===== config.mk =====
export PLATFORM = asap7
export DESIGN_NAME = octant_restore
export DESIGN_NICKNAME = d
export VERILOG_FILES = /design/src/rtl/octant_restore.sv
export SDC_FILE = /design/constraint.sdc
export NUM_CORES = 1
export LEC_CHECK = 0
export BUFFER_PORTS_ARGS = -buffer_cell BUFx2_ASAP7_75t_R
export CORE_ASPECT_RATIO = 0.9
export CORE_MARGIN = 2.5
export CORE_UTILIZATION = 27
export CORNER = BC
export DETAILED_ROUTE_END_ITERATION = 8
export SYNTH_ARGS = -nofsm -noshare
export SYNTH_HDL_FRONTEND = slang
export SYNTH_SLANG_ARGS = --single-unit

===== constraint.sdc =====
# times in ps, capacitances in fF
create_clock -name clk -period 850 [get_ports clk]
set_input_delay 127.5 -clock clk [delete_from_list [all_inputs] [get_ports clk]]
set_output_delay 127.5 -clock clk [all_outputs]
set_load 1 [all_outputs]

===== src/rtl/octant_restore.sv =====
// Maps first-octant ray points back to the true octant, adds the ray origin and streams map cells (OCTANT_BOUNDS_EN adds range clamp + cell_oob).
// Latency: 2 cycles from point handshake to cell_valid; 1 cell/cycle sustained with cell_ready high.
// Backpressure: two-stage valid/ready pipeline, each stage loads when empty or draining; pt_ready falls once both stages are held.
module octant_restore #(
    parameter int COORD_W  = 16,
    parameter int OFF_W    = 12,
    parameter int LEN_W    = 12,
    parameter int MAP_SIZE = 1024
) (
    input  logic               clk,
    input  logic               rst_n,
    input  logic               ray_valid,
    output logic               ray_ready,
    input  logic [COORD_W-1:0] ray_origin_x,
    input  logic [COORD_W-1:0] ray_origin_y,
    input  logic               ray_flip_x,
    input  logic               ray_flip_y,
    input  logic               ray_flip_id,
    input  logic [LEN_W-1:0]   ray_length,
    input  logic               pt_valid,
    output logic               pt_ready,
    input  logic [OFF_W-1:0]   pt_x,
    input  logic [OFF_W-1:0]   pt_y,
    input  logic               pt_last,
    output logic               cell_valid,
    input  logic               cell_ready,
    output logic [COORD_W-1:0] cell_x,
    output logic [COORD_W-1:0] cell_y,
    output logic               cell_last,
    output logic               busy,
`ifdef OCTANT_BOUNDS_EN
    output logic               cell_oob,
`endif
    output logic               len_err
);

    typedef enum logic [1:0] {IDLE, STREAM, DRAIN} state_t;

    if (MAP_SIZE < 1 || MAP_SIZE > (1 << (COORD_W - 1))) begin : g_bad_map_size
        $error("MAP_SIZE must fit in the positive coordinate range");
    end

    state_t                    state;
    logic signed [COORD_W-1:0] org_x, org_y;
    logic                      flip_x, flip_y, flip_id;
    logic [LEN_W-1:0]          ray_len, pt_cnt, cnt_nxt;

    logic                      s1_vld, s1_last;
    logic signed [COORD_W-1:0] s1_x, s1_y;
    logic signed [COORD_W-1:0] ext_x, ext_y, tx, ty, res_x, res_y;
    logic                      s2_load, s1_free, pt_hs, cell_hs;

    assign s2_load  = !cell_valid || cell_ready;
    assign s1_free  = !s1_vld || s2_load;
    assign pt_ready = (state == STREAM) && s1_free;
    assign pt_hs    = pt_valid && pt_ready;
    assign cell_hs  = cell_valid && cell_ready;
    assign cnt_nxt  = pt_cnt + 1'b1;

    // Undo the reduction in reverse order: swap first, then the per-axis negations.
    always_comb begin
        ext_x = COORD_W'(pt_x);
        ext_y = COORD_W'(pt_y);
        tx    = flip_id ? ext_y : ext_x;
        ty    = flip_id ? ext_x : ext_y;
        if (flip_x) tx = -tx;
        if (flip_y) ty = -ty;
    end

`ifdef OCTANT_BOUNDS_EN
    localparam logic signed [COORD_W:0] MAP_MAX = (COORD_W + 1)'(MAP_SIZE - 1);
    logic signed [COORD_W:0] wide_x, wide_y;
    logic                    oob_x, oob_y;

    // One guard bit keeps the unsaturated sum exact for the range test.
    always_comb begin
        wide_x = {org_x[COORD_W-1], org_x} + {s1_x[COORD_W-1], s1_x};
        wide_y = {org_y[COORD_W-1], org_y} + {s1_y[COORD_W-1], s1_y};
        oob_x  = (wide_x < 0) || (wide_x > MAP_MAX);
        oob_y  = (wide_y < 0) || (wide_y > MAP_MAX);
        res_x  = (wide_x < 0) ? '0 : ((wide_x > MAP_MAX) ? MAP_MAX[COORD_W-1:0] : wide_x[COORD_W-1:0]);
        res_y  = (wide_y < 0) ? '0 : ((wide_y > MAP_MAX) ? MAP_MAX[COORD_W-1:0] : wide_y[COORD_W-1:0]);
    end
`else
    always_comb begin
        res_x = org_x + s1_x;
        res_y = org_y + s1_y;
    end
`endif

    always_ff @(posedge clk or negedge rst_n) begin
        if (!rst_n) begin
            s1_vld     <= 1'b0;
            s1_x       <= '0;
            s1_y       <= '0;
            s1_last    <= 1'b0;
            cell_valid <= 1'b0;
            cell_x     <= '0;
            cell_y     <= '0;
            cell_last  <= 1'b0;
`ifdef OCTANT_BOUNDS_EN
            cell_oob   <= 1'b0;
`endif
        end else begin
            if (s1_free) begin
                s1_vld <= pt_hs;
                if (pt_hs) begin
                    s1_x    <= tx;
                    s1_y    <= ty;
                    s1_last <= pt_last;
                end
            end
            if (s2_load) begin
                cell_valid <= s1_vld;
                if (s1_vld) begin
                    cell_x    <= res_x;
                    cell_y    <= res_y;
                    cell_last <= s1_last;
`ifdef OCTANT_BOUNDS_EN
                    cell_oob  <= oob_x || oob_y;
`endif
                end
            end
        end
    end

    always_ff @(posedge clk or negedge rst_n) begin
        if (!rst_n) begin
            state     <= IDLE;
            ray_ready <= 1'b1;
            busy      <= 1'b0;
            len_err   <= 1'b0;
            org_x     <= '0;
            org_y     <= '0;
            flip_x    <= 1'b0;
            flip_y    <= 1'b0;
            flip_id   <= 1'b0;
            ray_len   <= '0;
            pt_cnt    <= '0;
        end else begin
            case (state)
                IDLE: begin
                    if (ray_valid) begin
                        state     <= STREAM;
                        ray_ready <= 1'b0;
                        busy      <= 1'b1;
                        org_x     <= ray_origin_x;
                        org_y     <= ray_origin_y;
                        flip_x    <= ray_flip_x;
                        flip_y    <= ray_flip_y;
                        flip_id   <= ray_flip_id;
                        ray_len   <= ray_length;
                        pt_cnt    <= '0;
                        len_err   <= 1'b0;
                    end
                end
                STREAM: begin
                    if (pt_hs) begin
                        pt_cnt <= cnt_nxt;
                        // pt_last ends the ray whatever the count says; mismatch only flags it.
                        if (pt_last) begin
                            state <= DRAIN;
                            if (cnt_nxt != ray_len) len_err <= 1'b1;
                        end else if (cnt_nxt == ray_len) begin
                            len_err <= 1'b1;
                        end
                    end
                end
                DRAIN: begin
                    if (cell_hs && cell_last) begin
                        state     <= IDLE;
                        ray_ready <= 1'b1;
                        busy      <= 1'b0;
                    end
                end
                default: begin
                    state     <= IDLE;
                    ray_ready <= 1'b1;
                    busy      <= 1'b0;
                end
            endcase
        end
    end

endmodule

==> qor.yml, run 1 <==
outcome:
  status: "complete, no violations"
floorplan:
  die-width_um: 27.5
  die_y_um: 25.3
  initial_core_util_pct: 27.5
  io_pins: 115
  dieArea_um2: 694
  coreArea_um2: 448
  rows: 74
cells_and_area:
  layout-drive-gt1-share_pct: 34.5
  fin_util_pct: 32.3
  area_delta_synth_final_pct: 17.4
  stdcell_area_um2: 144
  antennaDiodeCount: 0
  nFillCells: 2092
  multiInputGateArea_um2: 67.2
  nets: 1188
  ff_latch_area_um2: 47.8
timing:
  tightest_slew_ps: 242
  setup_viol: 0
  drv_slew: 0
  period_share_pct: 49.1
  whs_ps: 40.1
  fin_tns_setup_ps: 0
  min_period_ps: 417
  fin_worst_skew_ps: 8.29
  rsz0062_at_grt: "no"
  slew_headroom_pct: 24.4
  fmax_mhz: 2400
  finalHoldViolCount: 0
min_path:
  hp-class: "reg -> reg"
route:
  antenna_left: 0
  vias_per_cell: 6.63
  firstDrtPassIters: 4
  drtIter0Drc: 198
  drt_wl_total_um: 2780
  wl_m3_um: 1130
  wl_m2_um: 1210
  vias: 8416
  m4_wirelength_um: 293
  top_layer: "M5"
  wl_per_cell_um: 2.19
  route.detailed.drc: 0
synthesis:
  ys_seq_elements: 126
  ys_types: 42
  avgSynthCellArea_um2: 0.136
  netlist_instances: 904
  yosysWarnings: 1
  synthArstFlopShare_pct: 100
  synthFlopType: "DFFASRHQNx1"
  syn-cell-area_um2: 123
  ys_seq_area_share_pct: 38.8
clock_network:
  tritoncts: "built"
  clk_latency_ps: 64
  clk_pin_slew_ps: 10
  cts.htree.levels: 4
  clock_sinks: 126
  cts_max_path_buffers: 2
  cts_hold_buffers: 0
  cts_inserted_buffers: 17
  postCtsSetupBuffers: 0
  root_buffer: "BUFx8"
  ctsResizeCount: 0
placed_design:
  dp_hpwl_um: 2130
  gp_congestion: 0.539
  port_buffers: 114
  dpl-instance-area_um2: 137
critical_path:
  worst_path_max_delay_cell: "DFFASRHQNx1"
  timing.rr.end: "s1_y[11]"
  cp.arrival_ps: 461
  start_kind: "register"
  rr_worst_depth: 9
  reg2reg_slack_ps: 433
  setup.worst_path.start: "flip_id"
  cp-endpoint: "s1_y[11]"
  r2r-start: "flip_id"
  cp_cell_sequence: "INVx1 -> AO21x1 -> OR4x1 -> OR3x1 -> OR3x1 -> NOR3x1 -> OR3x1 -> AND3x1 -> AO21x1"
  criticalPathCategory: "reg -> reg"
  timing.critical_path.mode_cell: "OR3x1"
  path_max_fanout: 30
  crit_required_ps: 893
  endpoint_kind: "register"
  critical-path-max-stage-delay_ps: 100
grt:
  grt_pass1_vias: 7641
  grt_first_pass_wirelength_um: 4240
  globalRouteTotalUtil_pct: 4.84
  grt_overflow: 0
  grt_max_degree: 102
power:
  p_per_area_nw_per_um2: 13500
  ir_drop_mv: 2.92
  p_leak_nw: 77.9
flow_run:
  maxCapViolCount: 0
[worst min path at each step]
stage | startpoint | endpoint | slack (ps) | cells after the start
floorplan | len_err | len_err | 38 | 1
global placement | len_err | len_err | 40 | 1
detailed placement | ray_ready | ray_ready | 40 | 1
CTS | ray_ready | ray_ready | 40 | 1
global route | len_err | len_err | 41 | 1
finish | len_err | len_err | 40 | 1
[power by group]
group	internal, W	switching (W)	leakage [nW]	total (W)
Combinational	0.000622	0.000441	56.2	0.00106
Sequential	0.000380	0.000162	14.6	0.000542
Clock	0.000230	0.000111	7.08	0.000341
[layer usage]
metal  GRT usage, %  vias to the layer above
M4             2.48                       81
M2             11.5                     4656
M3             7.90                      387
M7                0                        -
M6                0                        0
M5             2.21                        0
M1                -                     3292
[cell usage after synthesis, drive strengths merged, types with 3 or more instances]
master | n | share of area (%)
AND2 | 45 | 3.2
AND3 | 23 | 1.6
AND5 | 3 | 0.28
AO21 | 139 | 9.9
AO32 | 3 | 0.28
AOI21 | 21 | 2.0
BUF | 56 | 3.5
DFFASRHQN | 126 | 39
INV | 84 | 3.0
MAJ | 17 | 1.8
NAND2 | 48 | 3.4
NOR2 | 87 | 6.2
NOR3 | 5 | 0.65
OA21 | 51 | 4.2
OA211 | 19 | 1.8
OAI21 | 17 | 1.6
OR2 | 17 | 1.2
OR3 | 31 | 2.2
OR4 | 8 | 0.66
OR5 | 3 | 0.28
XNOR2 | 46 | 6.0
XOR2 | 33 | 4.3
[critical path: cells and delay by family, from the launching register on]
| kind | cells | cell delay (ps) |
|---|---|---|
| buf+inv | 1 | 94 |
| compound gates | 2 | 55 |
| simple gates | 6 | 144 |
| flops | 1 | 100 |
[registers in the layout, indices dropped and copies added (netlist names)]
signal,cells
org_y,16
flip_y,1
cell_valid,1
s1_y,13
flip_x,1
ray_ready,1
flip_id,1
len_err,1
state,2
cell_x,16
s1_vld,1
ray_len,12
cell_y,16
s1_last,1
s1_x,13
pt_cnt,12
busy,1
org_x,16
cell_last,1
[through the flow]
stage | total power [W] | worst slack (ps) | instances
finish | 0.00195 | 433 | 1270
global route | 0.00203 | 419 | 1270
CTS | 0.00196 | 440 | 1270
detailed placement | 0.00162 | 445 | 1238
global placement | 0.00161 | 451 | 1238
floorplan | 0.00149 | 522 | 1029
[cell usage in the layout, fill, tap and decap left out, drive strengths merged, types with 2 or more instances in the layout]
cell type  instances
MAJ               17
OR4                8
BUF              142
NOR3               5
AND4               2
AND3              23
OA21              51
OA211             19
AO21             139
XOR2              33
AO31               2
OAI22              2
OR3               31
TIEHI            126
AND5               3
OR2               17
INV               91
OA31               2
DFFASRHQN        126
AND2              45
AO221              2
XNOR2             46
OR5                3
NOR2              87
AOI211             2
NAND2             48
OAI21             17
OA222              2
AO32               3
AOI21             21
FA                 2
[kinds of logic after synthesis]
family          synth area share (%)
fa+ha+maj                       2.15
buf+inv                         6.52
other cells                   0.0356
simple gates                    20.0
flops                           38.8
compound gates                  22.1
xor+xnor                        10.3
[area by class of cell]
cell class              count  area share (%)
multi-input cells         637            46.5
flip-flops and latches    126            33.1
repair buffers            117            5.99
clock buffers              25            4.66
tie cells                 126            3.82
well taps                 148            2.99
inverters                  84            2.54
clock inverters             7           0.394
(Power assumes the default switching activity.)
==> run 2, diff against run 1 <==
clock period = 390 ps   (was 850 ps; I/O delays follow)
==> qor.yml, run 2 (synthesized netlist as in run 1, its figures left out) <==
power:
  ir_drop_mv: 6.50  # +120%
  p_per_area_nw_per_um2: 29100  # +120%
  power.total_w: 0.00422  # +120%
  p_leak_nw: 78.4  # +0.61%
critical_path:
  crit_required_ps: 433  # -461 ps
  rr_worst_depth: 9  # unchanged
  r2r-start: "pt_cnt[3]"
  cp.arrival_ps: 363  # -98 ps
  path_max_fanout: 9  # -70%
  worst_path_max_delay_cell: "OR5x1"
  criticalPathCategory: "reg -> reg"
  start_kind: "register"
  endpoint_kind: "register"
  cp_num_buf_inv: 0  # -1
  path_delay_family: "simple AND/OR/NAND/NOR gates"
  timing.rr.end: "len_err"
  reg2reg_slack_ps: 70  # -363 ps
  cp_cell_sequence: "OR5x1 -> OR5x1 -> OA211x2 -> AO21x1 -> AO32x1 -> AND5x1 -> XNOR2x1 -> AO21x1 -> AOI21x1"
  critical-path-max-stage-delay_ps: 60  # -41 ps
route:
  wl_per_cell_um: 2.21  # +1.1%
  drtIter0Drc: 234  # +18%
  drt_wl_total_um: 2830  # +1.7%
  vias: 8497  # +0.96%
  firstDrtPassIters: 4  # unchanged
  vias_per_cell: 6.65  # +0.33%
  route.detailed.drc: 0  # unchanged
  antenna_left: 0  # unchanged
grt:
  grt_first_pass_wirelength_um: 4300  # +1.4%
  grt_pass1_vias: 7652  # +0.14%
  globalRouteTotalUtil_pct: 4.90  # +0.064 points
  grt_max_degree: 59  # -42%
  grt_overflow: 0  # unchanged
timing:
  finalHoldViolCount: 0  # unchanged
  setup_viol: 0  # unchanged
  slew_headroom_pct: 49.9  # +26 points
  fmax_mhz: 3130  # +30%
  drv_slew: 0  # unchanged
  period_share_pct: 82.0  # +33 points
  fin_worst_skew_ps: 5.38  # -2.91 ps
  rsz0062_at_grt: "no"
  min_period_ps: 320  # -97.2 ps
  fin_tns_setup_ps: 0  # unchanged
  tightest_slew_ps: 160  # -81.9 ps
outcome:
  status: "complete, no violations"
clock_network:
  clk_latency_ps: 61  # -3 ps
  ctsResizeCount: 0  # unchanged
  cts.htree.levels: 4  # unchanged
  root_buffer: "BUFx8"
  clk_pin_slew_ps: 11  # about the same
  tritoncts: "built"
  cts_max_path_buffers: 2  # unchanged
  cts_hold_buffers: 0  # unchanged
  cts_inserted_buffers: 17  # unchanged
  postCtsSetupBuffers: 0  # unchanged
  clock_sinks: 126  # unchanged
floorplan:
  io_pins: 115  # unchanged
  coreArea_um2: 448  # unchanged
  dieArea_um2: 694  # unchanged
  die-width_um: 27.5  # unchanged
  initial_core_util_pct: 27.5  # unchanged
  rows: 74  # unchanged
  die_y_um: 25.3  # unchanged
cells_and_area:
  mostFrequentLayoutCells: "AO21x1, DFFASRHQNx1, TIEHIx1, BUFx2, NOR2x1"
  final_common_cell: "AO21x1"
  nets: 1196  # +0.67%
  area_delta_synth_final_pct: 17.8
  layout-drive-gt1-share_pct: 35.0  # +0.46 points
  antennaDiodeCount: 0  # unchanged
min_path:
  min_to: "cell_valid"
  hp-start: "cell_ready"
  hold_path_depth: 2  # +1
  hp-class: "in -> reg"
placed_design:
  dp_hpwl_um: 2190  # +2.4%
  port_buffers: 114  # unchanged
  gp_congestion: 0.554  # +2.8%
flow_run:
  maxCapViolCount: 0  # unchanged
-- run 2: metrics by stage --
step	hold WS [ps]	std cells	worst slack (ps)	cell area [um^2]	utilization [%]
after detailed placement	40.5	1246	75.5	138	30.8
final	6.92	1278	70.1	145	32.4
after CTS	3.92	1278	70.8	145	32.4
after global placement	39.9	1246	78.2	138	30.8
after floorplan	32.7	1029	103	128	-
after global routing	5.11	1278	61.3	145	32.4
-- run 2: worst max-delay path by stage --
stage	from	to	cells after the start
after global routing	pt_cnt[3]	len_err	9
after floorplan	pt_cnt[3]	len_err	12
after detailed placement	pt_cnt[3]	len_err	9
after CTS	pt_cnt[3]	len_err	9
final	pt_cnt[3]	len_err	9
after global placement	pt_cnt[3]	len_err	9
-- run 2: final cells by class --
cell class | count | area, um^2
Inverter | 84 | 3.67
Tie cell | 126 | 5.51
Sequential cell | 126 | 47.8
Clock buffer | 21 | 6.08
Tap cell | 148 | 4.32
Timing Repair Buffer | 125 | 9.46
Fill cell | 2135 | 303
Multi-Input combinational cell | 637 | 67.2
Clock inverter | 11 | 0.962
-- run 2: power by group --
part | switching, W | total [W] | internal [W]
sequential | 0.000337 | 0.00117 | 0.000828
clock | 0.000256 | 0.000718 | 0.000462
combinational | 0.000984 | 0.00234 | 0.00135
-- run 2: layer usage --
layer	GRT usage, %	wire length (um)	vias to the layer above	part of all wire, %
M3	8.13	1180	356	42
M2	11.7	1230	4751	43
M4	2.61	290	82	10
M6	0	0	0	0
M7	0	0	-	0
M1	-	-	3308	-
M5	1.87	135	0	4.8
-- run 2: worst reg2reg max path, stage delays in order (launching register included) --
cell,delay [ps]
DFFASRHQNx1,59
OR5x1,54
OR5x1,60
OA211x2,35
AO21x1,16
AO32x1,21
AND5x1,18
XNOR2x1,16
AO21x1,16
AOI21x1,9
==> run 3, diff against run 2 <==
clock period = 270 ps   (was 390 ps; I/O delays follow)
==> qor.yml, run 3 (synthesized netlist as in run 1, its figures left out) <==
outcome:
  status: "complete, but fails checks"
  violations: "setup timing"
critical_path:
  rr_worst_depth: 9  # unchanged
  start_kind: "register"
  critical-path-max-stage-delay_ps: 48  # -12 ps
  path_delay_family: "compound AO/OA/AOI/OAI gates"
  cp.arrival_ps: 317  # -46 ps
  worst_path_max_delay_cell: "DFFASRHQNx1"
  path_max_fanout: 4  # -5
  crit_required_ps: 314  # -119 ps
  cp_cell_sequence: "OA211x2 -> OR5x1 -> AO21x1 -> AO21x1 -> AO31x2 -> OA211x2 -> AO21x2 -> XOR2x2 -> OA21x2"
  cp_num_buf_inv: 0  # unchanged
  path_depth: 9  # unchanged
  criticalPathCategory: "reg -> reg"
  endpoint_kind: "register"
clock_network:
  tritoncts: "built"
  cts.htree.levels: 4  # unchanged
  clk_pin_slew_ps: 10  # about the same
  root_buffer: "BUFx8"
  cts_inserted_buffers: 17  # unchanged
  clock_sinks: 126  # unchanged
  clk_latency_ps: 60  # about the same
  cts_max_path_buffers: 2  # unchanged
floorplan:
  die-width_um: 27.5  # unchanged
  io_pins: 115  # unchanged
  die_y_um: 25.3  # unchanged
  coreArea_um2: 448  # unchanged
  rows: 74  # unchanged
  initial_core_util_pct: 27.5  # unchanged
  dieArea_um2: 694  # unchanged
route:
  antenna_left: 0  # unchanged
  drtIter0Drc: 186  # -21%
  drt_wl_total_um: 3020  # +6.9%
  route.detailed.drc: 0  # unchanged
  vias_per_cell: 6.51  # -2.1%
  vias: 9286  # +9.3%
  firstDrtPassIters: 4  # unchanged
  wl_per_cell_um: 2.12  # -4.3%
grt:
  globalRouteTotalUtil_pct: 5.23  # +0.33 points
  grt_pass1_vias: 8259  # +7.9%
  grt_max_degree: 35  # -41%
  grt_overflow: 0  # unchanged
  grt_first_pass_wirelength_um: 4590  # +6.6%
power:
  p_leak_nw: 90.3  # +15%
  power.total_w: 0.00658  # +56%
  ir_drop_mv: 8.75  # +35%
  p_per_area_nw_per_um2: 41600  # +43%
cells_and_area:
  area_delta_synth_final_pct: 28.5
  fin_cells: 1427  # +12%
  nets: 1345  # +12%
  stdcell_area_um2: 158  # +9.0%
  antennaDiodeCount: 0  # unchanged
  final_common_cell: "BUFx2"
  layout-drive-gt1-share_pct: 43.1  # +8.1 points
  nFillCells: 2145  # +0.47%
  mostFrequentLayoutCells: "BUFx2, AO21x1, DFFASRHQNx1, TIEHIx1, BUFx3"
timing:
  min_period_ps: 273  # -46.9 ps
  slew_headroom_pct: 57.4  # +7.5 points
  setup_viol: 3  # +3
  fin_tns_setup_ps: -4.69  # -4.69 ps
  worst_slack_ps: -2.97  # -73.1 ps
  tightest_slew_ps: 136  # -24.0 ps
  period_share_pct: 101  # +19 points
  rsz0062_at_grt: "yes"
  drv_slew: 0  # unchanged
  fmax_mhz: 3660  # +17%
  finalHoldViolCount: 0  # unchanged
  fin_worst_skew_ps: 5.57  # +0.185 ps
placed_design:
  placed_cells: 1325  # +6.3%
  gp_congestion: 0.561  # +1.2%
  port_buffers: 114  # unchanged
  dpl-instance-area_um2: 145  # +5.2%
  dp_hpwl_um: 2410  # +10%
min_path:
  hp-class: "in -> reg"
  hold_path_depth: 3  # +1
flow_run:
  maxCapViolCount: 0  # unchanged
[run 3: changes by cell type in the layout (fill, tap and decap cells not counted), moves of 3 or more]
cell and delta:
BUFx2 +54, BUFx3 +92, BUFx6f +5, INVx1 -3
INVx2 +3
[run 3: repair_timing]
| item | CTS | global route |
|---|---|---|
| cloned | 0 | 1 |
| gates resized for setup | 1 | 6 |
| hold buffers | 51 | 1 |
| hold endpoints to repair | 80 | 1 |
| setup endpoints to repair | 6 | 10 |
| setup buffers | 7 | 10 |
| pin swaps | 15 | 20 |
[run 3: tightest hold or removal path, delay by kind of cell]
kind | cells | cell delay [ps]
compound gates | 1 | 14
buf+inv | 2 | 22
[run 3: report_power, final]
group / internal [W] / total, W / switching [W]
logic: 0.00228 / 0.00395 / 0.00167
registers: 0.00120 / 0.00157 / 0.000378
clock network: 0.000700 / 0.00105 / 0.000353
total: 0.00418 / 0.00658 / 0.00240
[run 3: path summary, 6_finish.rpt]
kind                                from    endpoint  slack, ps
max                             org_x[1]  cell_x[13]         -3
min                        ray_length[1]  ray_len[1]          5
max reg2reg                     org_x[1]  cell_x[13]         -3
min reg2reg                    ray_ready   ray_ready         40
max in group asynchronous          rst_n    org_y[2]        195
min in group asynchronous          rst_n      s1_vld          9
[run 3: metal layers]
metal / vias to the layer above / track usage, % / wire (um) / share of wire [%]
M5: 0 / 1.83 / 119 / 3.9
M1: 3606 / - / - / -
M7: - / 0 / 0 / 0
M4: 92 / 2.23 / 303 / 10
M3: 442 / 9.07 / 1290 / 43
M6: 0 / 0 / 0 / 0
M2: 5146 / 12.6 / 1310 / 43
[run 3: area by class of cell]
cell class	instances	area (um^2)	area share (%)
Multi-Input combinational cell	637	67.5	42.7
Sequential cell	126	47.8	30.2
Timing Repair Buffer	274	22.0	13.9
Clock buffer	25	6.58	4.16
Tie cell	126	5.51	3.49
Tap cell	148	4.32	2.73
Inverter	84	3.72	2.35
Clock inverter	7	0.583	0.369
[run 3: metrics by stage]
| step | setup WS (ps) | util (%) | hold slack [ps] |
|---|---|---|---|
| detailed placement | -5.68 | 32.4 | 40.3 |
| finish | -2.97 | 35.3 | 4.71 |
| floorplan | -12.5 | - | 14.7 |
| CTS | -2.98 | 35.0 | 0.0592 |
| global placement | -3.17 | 32.4 | 39.7 |
| global route | -8.47 | 35.3 | 1.05 |
